**config.mk**
```make
export PLATFORM = ihp-sg13g2
export DESIGN_NAME = mem_access_unit
export DESIGN_NICKNAME = d
export VERILOG_FILES = /design/src/rtl/mem_pkg.sv /design/src/rtl/mem_load_align.sv /design/src/rtl/mem_access_unit.sv
export SDC_FILE = /design/constraint.sdc
export NUM_CORES = 1
export LEC_CHECK = 0
export BUFFER_PORTS_ARGS = -buffer_cell sg13g2_buf_2
export CAP_MARGIN = 20
export CORE_MARGIN = 35
export CORE_UTILIZATION = 28
export CTS_CLUSTER_DIAMETER = 60
export DETAILED_ROUTE_END_ITERATION = 10
export PLACE_DENSITY_LB_ADDON = 0.15
export SETUP_SLACK_MARGIN = 0.2
export SYNTH_ARGS = -nofsm -noshare
export SYNTH_HDL_FRONTEND = slang
export SYNTH_SLANG_ARGS = --single-unit
```
**constraint.sdc**
```tcl
create_clock -name clk -period 2.81 [get_ports clk]
set_input_delay 0 -clock clk [delete_from_list [all_inputs] [get_ports clk]]
set_output_delay 0 -clock clk [all_outputs]
set_load 0.05 [all_outputs]
```
**src/rtl/mem_pkg.sv**
```systemverilog
// Shared size encodings, FSM states and lane helpers for the memory access unit.
package mem_pkg;

    localparam logic [1:0] SZ_BYTE  = 2'd0;
    localparam logic [1:0] SZ_HALF  = 2'd1;
    localparam logic [1:0] SZ_WORD  = 2'd2;
    localparam logic [1:0] SZ_DWORD = 2'd3;

    typedef enum logic [1:0] {
        ST_IDLE = 2'd0,
        ST_REQ  = 2'd1,
        ST_RESP = 2'd2
    } state_e;

    // Sized for the widest bus; callers truncate to their own strobe width.
    function automatic logic [7:0] strobe(input logic [1:0] size, input logic [2:0] off);
        logic [7:0] mask;
        case (size)
            SZ_BYTE: mask = 8'h01;
            SZ_HALF: mask = 8'h03;
            SZ_WORD: mask = 8'h0F;
            default: mask = 8'hFF;
        endcase
        return mask << off;
    endfunction

    function automatic logic [2:0] align_mask(input logic [1:0] size);
        logic [2:0] mask;
        case (size)
            SZ_BYTE: mask = 3'b000;
            SZ_HALF: mask = 3'b001;
            SZ_WORD: mask = 3'b011;
            default: mask = 3'b111;
        endcase
        return mask;
    endfunction

    function automatic logic [63:0] extend(input logic [63:0] data, input logic [1:0] size,
                                           input logic sign);
        logic [63:0] res;
        case (size)
            SZ_BYTE: res = {{56{sign & data[7]}}, data[7:0]};
            SZ_HALF: res = {{48{sign & data[15]}}, data[15:0]};
            SZ_WORD: res = {{32{sign & data[31]}}, data[31:0]};
            default: res = data;
        endcase
        return res;
    endfunction

endpackage

```
**src/rtl/mem_load_align.sv**
```systemverilog
// Combinational lane shift and sign/zero extension of raw bus read data.
module mem_load_align
    import mem_pkg::*;
#(
    parameter int  DATA_W = 32,
    localparam int OFF_W  = $clog2(DATA_W / 8)
) (
    input  logic [DATA_W-1:0] rdata,
    input  logic [OFF_W-1:0]  off,
    input  logic [1:0]        size,
    input  logic              sign,
    output logic [DATA_W-1:0] data
);

    logic [DATA_W-1:0] shifted;

    assign shifted = rdata >> {off, 3'b000};
    assign data    = DATA_W'(extend(64'(shifted), size, sign));

endmodule

```
**src/rtl/mem_access_unit.sv**
```systemverilog
// Multi-cycle MEM stage: issues req/gnt/rvalid bus transfers, aligns data and
// flags misaligned accesses while holding the upstream pipeline.
module mem_access_unit
    import mem_pkg::*;
#(
    parameter int  DATA_W     = 32,
    parameter int  ADDR_W     = 32,
    parameter int  REG_ADDR_W = 5,
    localparam int STRB_W     = DATA_W / 8
) (
    input  logic                  clk,
    input  logic                  rst,
    input  logic                  in_valid,
    input  logic                  in_read,
    input  logic                  in_write,
    input  logic                  in_sign,
    input  logic [1:0]            in_size,
    input  logic [ADDR_W-1:0]     in_result,
    input  logic [DATA_W-1:0]     in_wdata,
    input  logic                  in_reg_we,
    input  logic [REG_ADDR_W-1:0] in_reg_addr,
    input  logic                  flush,
    output logic                  stall_req,
    output logic                  bus_req,
    output logic [STRB_W-1:0]     bus_we,
    output logic [ADDR_W-1:0]     bus_addr,
    output logic [DATA_W-1:0]     bus_wdata,
    input  logic                  bus_gnt,
    input  logic                  bus_rvalid,
    input  logic [DATA_W-1:0]     bus_rdata,
    output logic                  out_valid,
    output logic [DATA_W-1:0]     out_data,
    output logic                  out_reg_we,
    output logic [REG_ADDR_W-1:0] out_reg_addr,
    output logic                  exc_adel,
    output logic                  exc_ades,
    output logic [ADDR_W-1:0]     bad_vaddr
);

    localparam int OFF_W = $clog2(STRB_W);

    state_e                  state;
    logic [ADDR_W-1:0]       r_addr;
    logic [STRB_W-1:0]       r_strb;
    logic [DATA_W-1:0]       r_wdata;
    logic                    r_is_load;
    logic [1:0]              r_size;
    logic                    r_sign;
    logic                    r_reg_we;
    logic [REG_ADDR_W-1:0]   r_reg_addr;
    logic                    r_flushed;
    logic                    cooldown;

    logic                    is_mem;
    logic                    size_ok;
    logic                    misaligned;
    logic                    accept;
    logic                    start_mem;
    logic [OFF_W-1:0]        in_off;
    logic [DATA_W-1:0]       load_data;

    assign in_off     = in_result[OFF_W-1:0];
    assign is_mem     = in_read | in_write;
    assign size_ok    = (in_size != SZ_DWORD) || (DATA_W == 64);
    // A dword access on a 32-bit bus cannot be issued, so it is reported as an address error.
    assign misaligned = !size_ok || (|(in_result[2:0] & align_mask(in_size)));
    // The first IDLE cycle after a bus transfer still sees the held upstream op, so it is skipped.
    assign accept     = (state == ST_IDLE) && !cooldown && in_valid && !flush;
    assign start_mem  = accept && is_mem && !misaligned;
    assign stall_req  = start_mem || (state != ST_IDLE);

    assign bus_req    = (state == ST_REQ);
    assign bus_we     = bus_req ? r_strb : '0;
    assign bus_addr   = bus_req ? {r_addr[ADDR_W-1:OFF_W], {OFF_W{1'b0}}} : '0;
    assign bus_wdata  = bus_req ? r_wdata : '0;

    mem_load_align #(
        .DATA_W (DATA_W)
    ) u_load_align (
        .rdata (bus_rdata),
        .off   (r_addr[OFF_W-1:0]),
        .size  (r_size),
        .sign  (r_sign),
        .data  (load_data)
    );

    always_ff @(posedge clk or posedge rst) begin
        if (rst) begin
            state        <= ST_IDLE;
            r_addr       <= '0;
            r_strb       <= '0;
            r_wdata      <= '0;
            r_is_load    <= 1'b0;
            r_size       <= SZ_BYTE;
            r_sign       <= 1'b0;
            r_reg_we     <= 1'b0;
            r_reg_addr   <= '0;
            r_flushed    <= 1'b0;
            cooldown     <= 1'b0;
            out_valid    <= 1'b0;
            out_data     <= '0;
            out_reg_we   <= 1'b0;
            out_reg_addr <= '0;
            exc_adel     <= 1'b0;
            exc_ades     <= 1'b0;
            bad_vaddr    <= '0;
        end else begin
            out_valid <= 1'b0;
            exc_adel  <= 1'b0;
            exc_ades  <= 1'b0;
            cooldown  <= 1'b0;
            case (state)
                ST_IDLE: begin
                    if (accept && !is_mem) begin
                        out_valid    <= 1'b1;
                        out_data     <= DATA_W'(in_result);
                        out_reg_we   <= in_reg_we;
                        out_reg_addr <= in_reg_addr;
                    end else if (accept && misaligned) begin
                        out_valid    <= 1'b1;
                        exc_adel     <= in_read;
                        exc_ades     <= in_write & ~in_read;
                        bad_vaddr    <= in_result;
                        out_reg_we   <= 1'b0;
                        out_reg_addr <= in_reg_addr;
                    end else if (start_mem) begin
                        state      <= ST_REQ;
                        r_addr     <= in_result;
                        r_strb     <= in_read ? '0 : STRB_W'(strobe(in_size, 3'(in_off)));
                        r_wdata    <= in_wdata << {in_off, 3'b000};
                        r_is_load  <= in_read;
                        r_size     <= in_size;
                        r_sign     <= in_sign;
                        r_reg_we   <= in_reg_we;
                        r_reg_addr <= in_reg_addr;
                        r_flushed  <= 1'b0;
                    end
                end
                ST_REQ: begin
                    if (bus_gnt) begin
                        if (r_is_load) begin
                            state     <= ST_RESP;
                            r_flushed <= flush;
                        end else begin
                            state    <= ST_IDLE;
                            cooldown <= 1'b1;
                            if (!flush) begin
                                out_valid    <= 1'b1;
                                out_data     <= DATA_W'(r_addr);
                                out_reg_we   <= r_reg_we;
                                out_reg_addr <= r_reg_addr;
                            end
                        end
                    end else if (flush) begin
                        state    <= ST_IDLE;
                        cooldown <= 1'b1;
                    end
                end
                ST_RESP: begin
                    if (flush) begin
                        r_flushed <= 1'b1;
                    end
                    if (bus_rvalid) begin
                        state    <= ST_IDLE;
                        cooldown <= 1'b1;
                        if (!(r_flushed || flush)) begin
                            out_valid    <= 1'b1;
                            out_data     <= load_data;
                            out_reg_we   <= r_reg_we;
                            out_reg_addr <= r_reg_addr;
                        end
                    end
                end
                default: state <= ST_IDLE;
            endcase
        end
    end

endmodule
```
==> metrics.txt <==
Final WS setup=a little under 0.8 ns; power density over the cells=431 nW/um^2; post-synthesis cell area=roughly 15000 um^2; largest net degree at the start of global routing=17; worst skew pair latency=0.39 ns; R2R Path End=out_data[19]; TritonCTS Buffers=between 40 and 50; Worst path max stage delay=0.25 ns; min cycle time layout=around 2 ns; Syn Inst Count=approximately 800; Num Clock Sinks=around 160; FF+latch count, synth=155; 1st-iter DRT viols=~360; total negative slack=0 ns; Max Cap Violations=0; final WL=around 50000 um; CTS root buffer=buf_8; Sw Share=0.272; pre-CTS WS=0.893 ns; hold crit path type=primary input to register; post-route ant nets=0; I/O pin cnt=256; critical-path maximum fanout=8; crit end category=primary output; # resized after CTS=0; Placement Cell Area=17300 um^2; CTS clk-pin slew, worst paths=~0.030 ns; Post-CTS Hold Fix Bufs=101; final hold vios=0; register area share after synthesis=0.509; Ys Warns=1; CP Cell Sequence=buf_1 > inv_1 > nand2_1 > inv_1 > buf_1 > buf_1 > buf_1 > and2_1 > buf_2; Critical Path RT=approximately 2.8 ns; Worst R2R Start=state[1]; PortBufs=about 250; vias in the first global route=between 8000 and 9000; synth unique cells=30; Leak Pwr=~2100 nW; Synth top area share=0.509; Clock Path Buffers=3; Post-Syn Area per Cell=approximately 18 um^2; tap cells=0; CP arrival=2.02 ns; drt first pass iters=4; DRC errors left=0; via count=7570; Critical path origin=state[1]; RSZ-0062 raised after global routing=no; Levels on crit path=9; worst reg-to-reg path cell count=10; top_reg_cell synth=dfrbpq_1; Power Total=roughly 9 mW; FP Rows=60; die area=roughly 90000 um^2; slew at the pin with the worst max-slew slack=approximately 0.55 ns; DR WL/cell=a little under 40 um; relative slew slack=0.782; WL Metal4=between 600 and 700 um; Logic pwr share=0.247; Seq pwr share=0.470; proportion of layout cells with a drive suffix above 1=0.247; Initial Utilization=0.285; fmax=just under 0.5 GHz; switching power total=roughly 2.4 mW; CP Class=register to primary output; Die H=~300 um; max-fanout violation count=1; wl on Metal2=about 24000 um; cell family with most CP delay=buffers and inverters; DP HPWL=~40000 um; VDD IR max=around 0.0052 V; Overflow after GRT=0; most common cell in the synthesized netlist=dfrbpq_1; most repeated library cell on the critical path=buf_1; Clock Power Share=0.283; initial antenna violation count=0; first-pass GRT wire length=between 60000 and 70000 um; fin. max-slew vios=0; post-CTS setup buffer count=0; crit path max-delay cell type=buf_1; Nets=1370; Fin Clk Skew=between 0.015 and 0.02 ns; Avg Vias per Cell=approximately 6; Metal3 WL post-DR=24500 um; GRT Util Overall=0.0705; most frequent cells after synthesis=155 x dfrbpq_1, 141 x mux2_1, 75 x and2_1; Worst Setup EP=bus_wdata[27]; status=complete, but fails checks; failing checks=max-fanout violations; period utilisation layout=0.719; CTS tree=built; Critical Path Source Type=register; Reg2Reg Setup Slack=between 0.8 and 0.9 ns; internal power=roughly 6.4 mW; core area=roughly 52000 um^2; Horiz. Die Dim=301 um; Diodes inserted=0; synth top area cells=dfrbpq_1 51%, mux2_1 17%, and2_1 4.6%, o21ai_1 3.2%, a21oi_1 3.0%; filler cell count=approximately 3300; final setup fails=0; CTS H-tree depth=5; post-route cell area=just over 20000 um^2; WP buf/inv=7; placer congestion estimate=0.574; synthesis-to-finish area growth=37.4%; cell accounting for the most synthesized area=dfrbpq_1
## metrics by stage
stage | cells | utilization | hold slack [ns]
after floorplan | 816 | - | 0.0815
after global placement | 1105 | 0.331 | 0.188
after detailed placement | 1105 | 0.331 | 0.184
after CTS | 1260 | 0.392 | 0.000275
after global routing | 1260 | 0.392 | 0.0252
final | 1260 | 0.392 | 0.0230
## cells by family (layout without fill, tap and decap cells)
| kind of cell | after synthesis | after routing | share of synthesized area |
|---|---|---|---|
| mux | 142 | 142 | 0.174 |
| other cells | 1 | 2 | 0.000487 |
| xor+xnor | 1 | 1 | 0.000974 |
| simple gates | 255 | 255 | 0.148 |
| compound gates | 164 | 164 | 0.111 |
| flops | 155 | 155 | 0.509 |
| buf+inv | 97 | 541 | 0.0556 |
## area by class of cell
cell class | count | area [um^2] | area share
Clock buffer | 49 | 1500 | 0.0734
Clock inverter | 5 | 27.2 | 0.00133
Inverter | 28 | 154 | 0.00753
Multi-Input combinational cell | 562 | 6480 | 0.316
Sequential cell | 155 | 7590 | 0.371
Tie cell | 2 | 14.5 | 0.000709
Timing Repair Buffer | 459 | 4710 | 0.230
## power by group through the flow
| stage | clock network [mW] | registers, mW | logic, mW |
|---|---|---|---|
| 3_3_place_gp | 0 | 4.18 | 2.11 |
| 6_report | 2.50 | 4.15 | 2.18 |
| 4_1_cts | 2.53 | 4.16 | 2.21 |
| 2_1_floorplan | 0 | 4.71 | 0.835 |
| 3_5_place_dp | 0 | 4.17 | 2.11 |
| 5_1_grt | 2.63 | 4.21 | 2.34 |
## state kept, by name, indices dropped and copies added (netlist names), 2 cells and up
name / cells
r_strb: 4
out_reg_addr: 5
state: 2
bad_vaddr: 32
r_reg_addr: 5
out_data: 32
r_wdata: 32
r_addr: 32
r_size: 2
## worst min path at each step
stage,start,to,cells past startpoint
2_1_floorplan,bus_rvalid,state[1],1
3_3_place_gp,in_write,exc_ades,3
3_5_place_dp,in_write,exc_ades,3
4_1_cts,in_wdata[30],r_wdata[30],5
5_1_grt,in_wdata[19],r_wdata[27],5
6_report,in_wdata[30],r_wdata[30],5
## tightest hold or removal path, delay by kind of cell
kind                   cells  cell delay, ns
AOI/OAI and AO/OA          2            0.12
buffers and inverters      1            0.06
muxes                      1            0.12
and+or+nand+nor            1            0.07
## placed cells by master (no fill, tap or decap), drive strengths merged, types with 10 or more instances in the layout
cell type	instances
nor3	17
o21ai	52
a221oi	10
a21oi	50
inv	33
nor2	52
nand2	41
and2	75
buf	407
dlygate4sd3	101
nand2b	17
nor2b	13
dfrbpq	155
nand3	22
mux2	141
a22oi	41
a21o	11
## routing by layer
metal / vias up / part of all wire / track usage
Metal5: - / 0 / 0
Metal4: 0 / 0.013 / 0.000564
Metal3: 118 / 0.50 / 0.126
Metal2: 3599 / 0.49 / 0.158
Metal1: 3853 / - / -
Power figures use the tool's default switching activity.
